## src/rtl/cpu_types_pkg.sv

```systemverilog
// Shared CPU types: register index, pipeline-control FSM states
// and the NOP encoding that latch flushes load.
package cpu_types_pkg;

    typedef logic [4:0] regbits_t;

    typedef enum logic [1:0] {
        RUN,
        DMEM_WAIT,
        HALT_DRAIN,
        HALTED
    } pctrl_state_t;

    localparam logic [31:0] NOP_WORD = 32'h0;

endpackage

```

## src/rtl/pipeline_ctrl_sat_counter.sv

```systemverilog
// Saturating up-counter: holds at all-ones, never wraps.
// Ports: CLK, RST (async high), inc, clear (sync), cnt.
module sat_counter #(
    parameter int W = 32
) (
    input  logic         CLK,
    input  logic         RST,
    input  logic         inc,
    input  logic         clear,
    output logic [W-1:0] cnt
);

    always_ff @(posedge CLK or posedge RST) begin
        if (RST) begin
            cnt <= '0;
        end else if (clear) begin
            cnt <= '0;
        end else if (inc && (cnt != '1)) begin
            cnt <= cnt + W'(1);
        end
    end

endmodule

```

## src/rtl/pipeline_ctrl.sv

```systemverilog
// Pipeline sequencer: drives PC and latch enable/flush pairs from
// cache handshakes, load-use hazards, taken branches and halt.
// Ports: CLK/RST, ihit/dhit, EX/MEM mem+halt flags, branch_taken,
// ID/EX load info, IF/ID sources -> pc_en, *_en, *_flush, halt,
// stall_cnt, flush_cnt.
module pipeline_ctrl
    import cpu_types_pkg::*;
#(
    parameter int DRAIN_CYCLES = 2,
    parameter int CNT_W        = 32
) (
    input  logic             CLK,
    input  logic             RST,
    input  logic             ihit,
    input  logic             dhit,
    input  logic             exmem_dREN,
    input  logic             exmem_dWEN,
    input  logic             exmem_halt,
    input  logic             branch_taken,
    input  logic             idex_dREN,
    input  regbits_t         idex_wsel,
    input  regbits_t         ifid_rs,
    input  regbits_t         ifid_rt,
    output logic             pc_en,
    output logic             ifid_en,
    output logic             idex_en,
    output logic             exmem_en,
    output logic             memwb_en,
    output logic             ifid_flush,
    output logic             idex_flush,
    output logic             exmem_flush,
    output logic             memwb_flush,
    output logic             halt,
    output logic [CNT_W-1:0] stall_cnt,
    output logic [CNT_W-1:0] flush_cnt
);

    localparam int DW = (DRAIN_CYCLES > 1) ? $clog2(DRAIN_CYCLES) : 1;

    pctrl_state_t  state, state_nx;
    logic [DW-1:0] drain, drain_nx;
    logic          memop, dstall, load_use, br_ev, stall_ev;

    assign memop    = exmem_dREN | exmem_dWEN;
    assign load_use = idex_dREN && (idex_wsel != '0) &&
                      ((idex_wsel == ifid_rs) || (idex_wsel == ifid_rt));
    // In DMEM_WAIT the access is still outstanding whatever EX/MEM shows
    assign dstall   = (state == DMEM_WAIT) ? !dhit : (memop && !dhit);

    always_comb begin
        pc_en       = 1'b0;
        ifid_en     = 1'b0;
        idex_en     = 1'b0;
        exmem_en    = 1'b0;
        memwb_en    = 1'b0;
        ifid_flush  = 1'b0;
        idex_flush  = 1'b0;
        exmem_flush = 1'b0;
        memwb_flush = 1'b0;
        state_nx    = state;
        drain_nx    = drain;
        br_ev       = 1'b0;
        unique case (state)
            RUN, DMEM_WAIT: begin
                if (dstall) begin
                    memwb_en    = 1'b1;
                    memwb_flush = 1'b1;
                    state_nx    = DMEM_WAIT;
                end else begin
                    state_nx = RUN;
                    memwb_en = 1'b1;
                    exmem_en = 1'b1;
                    idex_en  = 1'b1;
                    ifid_en  = 1'b1;
                    if (exmem_halt) begin
                        ifid_flush  = 1'b1;
                        idex_flush  = 1'b1;
                        exmem_flush = 1'b1;
                        drain_nx    = DW'(DRAIN_CYCLES - 1);
                        state_nx    = HALT_DRAIN;
                    end else if (branch_taken) begin
                        pc_en       = 1'b1;
                        ifid_flush  = 1'b1;
                        idex_flush  = 1'b1;
                        exmem_flush = 1'b1;
                        br_ev       = 1'b1;
                    end else if (load_use) begin
                        ifid_en    = 1'b0;
                        idex_flush = 1'b1;
                    end else if (!ihit) begin
                        ifid_flush = 1'b1;
                    end else begin
                        pc_en = 1'b1;
                    end
                end
            end
            HALT_DRAIN: begin
                ifid_en     = 1'b1;
                idex_en     = 1'b1;
                exmem_en    = 1'b1;
                memwb_en    = 1'b1;
                ifid_flush  = 1'b1;
                idex_flush  = 1'b1;
                exmem_flush = 1'b1;
                if (drain == '0) begin
                    state_nx = HALTED;
                end else begin
                    drain_nx = drain - DW'(1);
                end
            end
            HALTED: begin
                state_nx = HALTED;
            end
            default: begin
                state_nx = RUN;
            end
        endcase
    end

    always_ff @(posedge CLK or posedge RST) begin
        if (RST) begin
            state <= RUN;
            drain <= '0;
            halt  <= 1'b0;
        end else begin
            state <= state_nx;
            drain <= drain_nx;
            halt  <= (state_nx == HALTED);
        end
    end

    assign stall_ev = ((state == RUN) || (state == DMEM_WAIT)) && !pc_en;

    sat_counter #(.W(CNT_W)) u_stall_cnt (
        .CLK   (CLK),
        .RST   (RST),
        .inc   (stall_ev),
        .clear (1'b0),
        .cnt   (stall_cnt)
    );

    sat_counter #(.W(CNT_W)) u_flush_cnt (
        .CLK   (CLK),
        .RST   (RST),
        .inc   (br_ev),
        .clear (1'b0),
        .cnt   (flush_cnt)
    );

endmodule

```

## config.mk

```make
export PLATFORM = ihp-sg13g2
export DESIGN_NAME = pipeline_ctrl
export DESIGN_NICKNAME = d
export VERILOG_FILES = /design/src/rtl/cpu_types_pkg.sv /design/src/rtl/pipeline_ctrl_sat_counter.sv /design/src/rtl/pipeline_ctrl.sv
export SDC_FILE = /design/constraint.sdc
export NUM_CORES = 1
export LEC_CHECK = 0
export BUFFER_PORTS_ARGS = -buffer_cell sg13g2_buf_2
export CAP_MARGIN = 20
export CORE_ASPECT_RATIO = 1.2
export CORE_MARGIN = 18
export CORE_UTILIZATION = 35
export CTS_CLUSTER_DIAMETER = 30
export DETAILED_ROUTE_END_ITERATION = 8
export SYNTH_ARGS = -nofsm -noshare
export SYNTH_HDL_FRONTEND = slang
export SYNTH_SLANG_ARGS = --single-unit
```

## constraint.sdc

```tcl
create_clock -name CLK -period 3.98 [get_ports CLK]
set_input_delay 0.796 -clock CLK [delete_from_list [all_inputs] [get_ports CLK]]
set_output_delay 0.796 -clock CLK [all_outputs]
set_load 0.05 [all_outputs]
```

==> impl_metrics.json, run 1 <==
{
  "hold-path-endpoint": "u_flush_cnt.cnt[21]",
  "h-tree-depth": 4,
  "cap_violations": 0,
  "drt_iter0_markers": 144,
  "worstSetupPathType": "in -> out",
  "syn_avg_cell_area_um2": 18.6,
  "timing.rr.end": "u_stall_cnt.cnt[24]",
  "failed_checks": "max-fanout violations",
  "synthSimpleGateAreaFrac_pct": 24.3,
  "route.metal3.wl_um": 5110,
  "routedWlPerCell_um": 25.7,
  "p_per_area_nw_per_um2": 273,
  "syn_nets": 357,
  "cts_buffers": 17,
  "dp_hpwl_um": 9520,
  "min_path_cells": 1,
  "ys_warn_count": 1,
  "die_height_um": 182,
  "clock_skew_ns": 0.00347,
  "yosysUniqueCellTypes": 36,
  "drv_fanout": 1,
  "cp.required_ns": 3.18,
  "grtUsageTotal_pct": 5.86,
  "die_x_um": 158,
  "use_metal2_pct": 15.1,
  "cp.arrival_ns": 1.73,
  "drc": 0,
  "synthesis.area_um2": 6200,
  "io_pins": 98,
  "first_pass_iters": 4,
  "wl_metal2_um": 6860,
  "fmaxAchievable_ghz": 0.396,
  "holdWs_ns": 0.292,
  "grt_pass1_wl_um": 18600,
  "post-route-min-period_ns": 2.52,
  "setup_viol": 0,
  "vias_per_cell": 5.77,
  "synth_comb_area_leader": "simple AND/OR/NAND/NOR gates",
  "cts_setup_buffers": 0,
  "synth_common_cells": "dfrbpq_1 (68), xnor2_1 (47), nand3_1 (30), nand4_1 (25), nand2_1 (23)",
  "start_util_pct": 35.7,
  "yosysTopAreaCell": "dfrbpq_1",
  "ys_ff_latch": 68,
  "finalSetupTns_ns": 0,
  "reg2reg_depth": 8,
  "grt_util_metal4_pct": 0,
  "r2r_start": "u_stall_cnt.cnt[0]",
  "syn_inst": 333,
  "slew_violations": 0,
  "end_kind": "output pin",
  "layout.nets": 484,
  "grt_busiest_layer": "Metal2",
  "power_leakage_uw": 0.637,
  "seq_area_frac_synth_pct": 53.7,
  "rrSetupSlack_ns": 2.00,
  "layout.cells.non_filler": 470,
  "grt_max_degree": 17,
  "n_tap_cell": 0,
  "power.total_uw": 2170,
  "hold_class": "reg -> reg",
  "wl_metal4_um": 111,
  "std_cell_rows": 38,
  "synth_xor_area_share_pct": 14.5,
  "drive_gt1_share_pct": 26.8,
  "clkTransAtPathRegs_ns": 0.03,
  "fin_util_pct": 45.8,
  "placed_cells_incl_taps": 441,
  "post_cts_resized": 0,
  "gp_congestion": 0.548,
  "fin_crit_sh_pct": 63.4,
  "antenna_cells": 0,
  "worst_pin_slew_ns": 0.387,
  "status": "complete, but fails checks",
  "hold_viol": 0,
  "synth_most_common_cell": "dfrbpq_1",
  "use_metal3_pct": 8.95,
  "dominantRegCellSynth": "dfrbpq_1",
  "grt_overflow_total": 0,
  "synth_compound_area_share_pct": 4.12,
  "cts.sinks": 68,
  "holdCritStartpoint": "u_flush_cnt.cnt[21]",
  "area_growth_pct": 28.2,
  "cts_tree": "built",
  "cts_hold_buf": 0,
  "clkLatencyLatePin_ns": 0.29,
  "antenna_found_initial": 0,
  "synth_top_area_share_pct": 53.7,
  "num_vias": 2713,
  "grt_pass1_vias": 2796,
  "cp-start-kind": "input port",
  "rsz0062_at_grt": "false",
  "fp.coreArea_um2": 17400,
  "final_antenna_net_count": 0,
  "peakVddDrop_uv": 2010,
  "synth_mux_area_share_pct": 0.878,
  "path_max_fanout": 4,
  "wl_um": 12100,
  "fill_cells": 1041,
  "cts-root-buf": "buf_8",
  "relSlewSlack_pct": 84.6,
  "clock_path_buffers": 2,
  "dieArea_um2": 28600,
  "synth.area.top_cells": "dfrbpq_1 (54%), xnor2_1 (11%), nand4_1 (4.4%)",
  "port_buffers": 97
}
-- through the flow --
step / setup WS [ns] / cell area, µm²
after floorplan: 1.57 / 6200
after global placement: 1.48 / 7140
after detailed placement: 1.44 / 7140
after CTS: 1.43 / 7950
after global routing: 1.35 / 7950
final: 1.46 / 7950
-- report_power, final --
part	total [µW]	switching, µW	internal, µW
logic	292	211	81.2
clock network	857	247	609
registers	1020	36.3	988
-- worst max-delay path: stages --
cell	delay (ns)
buf_2	0.08
xor2_1	0.10
nor3_1	0.12
a22oi_1	0.17
nor2_1	0.15
nand2_1	0.08
and2_1	0.09
buf_2	0.14
-- layout make-up --
type | count | area [µm²] | share of cell area (%)
repair buffers | 112 | 989 | 12.4
clock buffers | 17 | 749 | 9.42
flip-flops and latches | 68 | 3330 | 41.9
inverters | 18 | 98.0 | 1.23
multi-input cells | 243 | 2720 | 34.2
clock inverters | 12 | 65.3 | 0.822
-- cell families after synthesis --
group,count (synthesis)
AND/OR/NAND/NOR,152
flip-flops,68
XOR/XNOR,62
AO/OA/AOI/OAI,26
buffers and inverters,22
multiplexers,3
-- placed cells by master, fill, tap and decap left out, drive strengths merged --
cell	synthesis	routed
nor2	17	17
xor2	15	15
nor3	8	8
nand3	30	30
xnor2	47	47
or4	1	1
and4	3	3
inv	18	30
nand4	25	25
a22oi	1	1
a21oi	15	15
o21ai	7	7
nand3b	4	4
nand2b	5	5
buf	4	129
a221oi	1	1
nor4	5	5
or3	1	1
and2	11	11
or2	4	4
a21o	2	2
nor2b	5	5
mux2	3	3
dfrbpq	68	68
and3	10	10
nand2	23	23
-- layer usage --
| layer | share of wire [%] | up-vias |
|---|---|---|
| Metal5 | 0 | - |
| Metal4 | 0.92 | 0 |
| Metal1 | - | 1473 |
| Metal2 | 57 | 1212 |
| Metal3 | 42 | 28 |
-- how the worst max path moves through the flow --
stage | depth (start not counted) | slack [ns] | end | startpoint
floorplan | 6 | 1.57 | idex_flush | idex_wsel[4]
global placement | 8 | 1.48 | pc_en | idex_wsel[4]
detailed placement | 8 | 1.44 | pc_en | idex_wsel[3]
CTS | 8 | 1.43 | pc_en | idex_wsel[3]
global route | 8 | 1.35 | pc_en | idex_wsel[3]
finish | 8 | 1.46 | pc_en | idex_wsel[3]
-- registers in the layout (all words and copies together) (netlist names) --
register and count:
drain 1, halt 1, state 2, u_flush_cnt.cnt 32
u_stall_cnt.cnt 32
No activity file was read; power rests on OpenSTA's default activity.
==> run 2: changes to the inputs <==
- clock period: 3.98 -> 2.47 ns (I/O delays scaled with it)
==> impl_metrics.json, run 2 (synthesis gave the netlist of run 1 again) <==
{
  "path_max_fanout": 4,
  "setup_viol": 0,
  "cp.required_ns": 1.98,
  "dpl-instance-area_um2": 7150,
  "drv_fanout": 1,
  "worstSetupPathType": "in -> out",
  "reg2reg_depth": 7,
  "power.total_uw": 3490,
  "grt_max_degree": 17,
  "peakVddDrop_uv": 17900,
  "n_tap_cell": 0,
  "die_height_um": 182,
  "io_pins": 98,
  "layout_commonest_cell": "buf_2",
  "failed_checks": "max-fanout violations",
  "cts_tree": "built",
  "end_kind": "output pin",
  "cap_violations": 0,
  "hold_class": "reg -> reg",
  "layout.nets": 486,
  "cts_buffers": 17,
  "cts_setup_buffers": 0,
  "final_cell_mix": "buf_2 (99), dfrbpq_1 (68), xnor2_1 (47)",
  "status": "complete, but fails checks",
  "grt_overflow_total": 0,
  "fin_crit_sh_pct": 77.7,
  "drive_gt1_share_pct": 27.1,
  "cts-root-buf": "buf_8",
  "fmaxAchievable_ghz": 0.521,
  "post-route-min-period_ns": 1.92,
  "gp_congestion": 0.554,
  "grt_pass1_wl_um": 19100,
  "start_util_pct": 35.7,
  "dp_hpwl_um": 9630,
  "fin_util_pct": 45.9,
  "slew_violations": 0,
  "clkLatencyLatePin_ns": 0.29,
  "wl_um": 12100,
  "clkTransAtPathRegs_ns": 0.03,
  "rsz0062_at_grt": "false",
  "std_cell_rows": 38,
  "first_pass_iters": 4,
  "routedWlPerCell_um": 25.5,
  "worst_pin_slew_ns": 0.405,
  "cts.sinks": 68,
  "grt_pass1_vias": 2905,
  "finalSetupTns_ns": 0,
  "vias_per_cell": 5.66,
  "drc": 0,
  "drt_iter0_markers": 79,
  "h-tree-depth": 4,
  "relSlewSlack_pct": 83.8,
  "num_vias": 2672,
  "final_antenna_net_count": 0,
  "layout.cells.non_filler": 472,
  "fill_cells": 1048,
  "cts_hold_buf": 0,
  "top_regs": "u_flush_cnt.cnt: 32 flops, u_stall_cnt.cnt: 32 flops, state: 2 flops",
  "antenna_found_initial": 0,
  "port_buffers": 97,
  "hold_viol": 0,
  "p_per_area_nw_per_um2": 438,
  "grtUsageTotal_pct": 5.86,
  "dieArea_um2": 28600,
  "power_leakage_uw": 0.635,
  "clock_path_buffers": 2,
  "final_area_um2": 7970,
  "clock_skew_ns": 0.00638,
  "post_cts_resized": 0,
  "min_path_cells": 1,
  "cp-start-kind": "input port",
  "fp.coreArea_um2": 17400,
  "cp.arrival_ns": 1.42,
  "placed_cells_incl_taps": 443,
  "area_growth_pct": 28.5,
  "antenna_cells": 0,
  "die_x_um": 158
}
## run 2: where the power goes
group	total (µW)	switching [µW]	internal, µW
registers	1650	58.9	1590
clock network	1370	390	981
logic	468	336	132
## run 2: area by class of cell
type / instances / area, µm² / share of cell area [%]
multi-input combinational: 243 / 2720 / 34.1
clock inverter: 12 / 65.3 / 0.820
sequential: 68 / 3330 / 41.8
inverter: 18 / 98.0 / 1.23
clock buffer: 17 / 749 / 9.40
timing repair buffer: 114 / 1010 / 12.6
## run 2: routing by layer
metal | share of wire, % | track usage, % | wire, µm | vias up
Metal5 | 0 | 0 | 0 | -
Metal3 | 42 | 8.98 | 5070 | 14
Metal2 | 58 | 15.0 | 6950 | 1174
Metal1 | - | - | - | 1484
Metal4 | 0.36 | 0 | 44 | 0
## run 2: path summary, 6_finish.rpt
check                                    start                  end  slack [ns]
hold / removal             u_stall_cnt.cnt[25]  u_stall_cnt.cnt[25]        0.29
hold reg to reg            u_stall_cnt.cnt[25]  u_stall_cnt.cnt[25]        0.29
setup reg to reg            u_stall_cnt.cnt[2]  u_stall_cnt.cnt[20]        0.64
max in group asynchronous                  RST  u_flush_cnt.cnt[27]        1.33
setup / recovery                  idex_wsel[4]                pc_en        0.55
min in group asynchronous                  RST  u_stall_cnt.cnt[31]        0.64
## run 2: per-stage QoR
step	setup slack [ns]	hold WS, ns
detailed placement	0.484	0.280
global route	0.404	0.306
CTS	0.534	0.290
floorplan	0.580	0.266
global placement	0.489	0.278
finish	0.552	0.287
## run 2: worst max-delay path, cell delays in order
cell	delay, ns
buf_2	0.07
xor2_1	0.10
nor3_1	0.11
a22oi_1	0.17
nor2_1	0.16
nand2_1	0.08
and2_1	0.09
buf_2	0.14
==> run 3: changes to the inputs <==
- clock period: 2.47 -> 1.85 ns (I/O delays scaled with it)
==> impl_metrics.json, run 3 (synthesis gave the netlist of run 1 again) <==
{
  "cp-start-kind": "input port",
  "layout_commonest_cell": "buf_2",
  "p_per_area_nw_per_um2": 580,
  "setup_viol": 0,
  "first_pass_iters": 4,
  "antenna_cells": 0,
  "swShare_pct": 22.6,
  "clkTransAtPathRegs_ns": 0.03,
  "peakVddDrop_uv": 7500,
  "status": "complete, but fails checks",
  "start_util_pct": 35.7,
  "cts_buffers": 17,
  "drive_gt1_share_pct": 26.7,
  "path_max_fanout": 4,
  "hold_class": "reg -> reg",
  "post-route-min-period_ns": 1.68,
  "topRoutingLayerUsed": "Metal4",
  "cts_setup_buffers": 0,
  "grt_overflow_total": 0,
  "wl_metal4_um": 104,
  "grt_max_degree": 17,
  "clkLatencyLatePin_ns": 0.29,
  "fin_util_pct": 46.3,
  "pwr-share-seq_pct": 47.2,
  "max_stage_delay_ns": 0.18,
  "post_cts_resized": 0,
  "cp.required_ns": 1.48,
  "drt_iter0_markers": 148,
  "h-tree-depth": 4,
  "comb_power_share_pct": 13.5,
  "crit_path_top_delay_cell": "a22oi_1",
  "drv_fanout": 1,
  "std_cell_rows": 38,
  "seq_area_um2": 3330,
  "gp_congestion": 0.556,
  "die_height_um": 182,
  "p_int_uw": 3610,
  "num_vias": 2718,
  "grtUsageTotal_pct": 6.04,
  "slew_violations": 0,
  "finalSetupTns_ns": 0,
  "p_switching_uw": 1050,
  "fp.coreArea_um2": 17400,
  "power_leakage_uw": 0.634,
  "n_tap_cell": 0,
  "worstSetupPathType": "in -> out",
  "dp_hpwl_um": 9730,
  "wl_um": 12200,
  "crit_top_cell": "buf_2",
  "cp.arrival_ns": 1.31,
  "area_growth_pct": 29.6,
  "drc": 0,
  "wl_metal2_um": 7090,
  "failed_checks": "max-fanout violations",
  "routedWlPerCell_um": 25.4,
  "final_cell_mix": "buf_2 (97), dfrbpq_1 (68), xnor2_1 (47)",
  "cts-root-buf": "buf_8",
  "clkPwrFrac_pct": 39.3,
  "final_antenna_net_count": 0,
  "holdWs_ns": 0.286,
  "fmaxAchievable_ghz": 0.597,
  "rsz0062_at_grt": "false",
  "grt_pass1_wl_um": 19400,
  "die_x_um": 158,
  "relSlewSlack_pct": 85.8,
  "power.total_uw": 4670,
  "fin_crit_sh_pct": 90.5,
  "clock_skew_ns": 0.00247,
  "hold_viol": 0,
  "worst_pin_slew_ns": 0.356,
  "dieArea_um2": 28600,
  "io_pins": 98,
  "fill_cells": 1030,
  "multi_input_area_um2": 2720,
  "vias_per_cell": 5.66,
  "route.metal3.wl_um": 4990,
  "cts_tree": "built",
  "top_regs": "u_flush_cnt.cnt: 32 flops, u_stall_cnt.cnt: 32 flops, state: 2 flops",
  "cts.sinks": 68,
  "end_kind": "output pin",
  "crit_chain": "buf_2, xor2_1, nor3_1, a22oi_1, nor2_1, nand2_1, and2_1, buf_2",
  "layout.nets": 494,
  "clock_path_buffers": 2,
  "antenna_found_initial": 0,
  "cts_hold_buf": 0,
  "cap_violations": 0,
  "grt_pass1_vias": 2877,
  "port_buffers": 97
}
run 3: path summary, 6_finish.rpt:
check                                    startpoint                  end  slack [ns]  cells past startpoint
worst max-delay path                   idex_wsel[4]                pc_en        0.17                      8
worst min-delay path            u_stall_cnt.cnt[29]  u_stall_cnt.cnt[29]        0.29                      1
worst min register to register  u_stall_cnt.cnt[29]  u_stall_cnt.cnt[29]        0.29                      1
worst max register to register  u_flush_cnt.cnt[23]  u_flush_cnt.cnt[22]        0.27                      6
min in group asynchronous                       RST  u_flush_cnt.cnt[21]        0.43                      2
max in group asynchronous                       RST   u_stall_cnt.cnt[6]        0.99                      4
run 3: worst max-delay path, delay by kind of cell:
kind,cells,cell delay (ns)
AOI/OAI and AO/OA,1,0.18
xor gates and xnor gates,1,0.10
buffers and inverters,2,0.22
and+or+nand+nor,4,0.44
run 3: power groups by stage:
stage               clock network [µW]  logic (µW)  registers, µW
floorplan                            0         295           2340
global placement                     0         639           2220
detailed placement                   0         640           2220
CTS                               1860         642           2210
global route                      1930         678           2220
finish                            1830         631           2200
run 3: layout make-up:
type | count | area share [%]
timing repair buffer | 122 | 13.4
sequential | 68 | 41.4
clock inverter | 12 | 0.813
clock buffer | 17 | 9.32
inverter | 18 | 1.22
multi-input combinational | 243 | 33.8
run 3: per-stage QoR:
stage	cell area, µm²	setup WS, ns	cells
after global routing	8040	0.0875	480
after detailed placement	7220	0.174	451
after global placement	7220	0.200	451
final	8040	0.175	480
after CTS	8040	0.171	480
after floorplan	6200	0.0845	333
run 3: routing by layer:
layer | vias up | GRT usage (%)
Metal1 | 1502 | -
Metal2 | 1184 | 15.4
Metal3 | 32 | 9.29
Metal4 | 0 | 0
Metal5 | - | 0
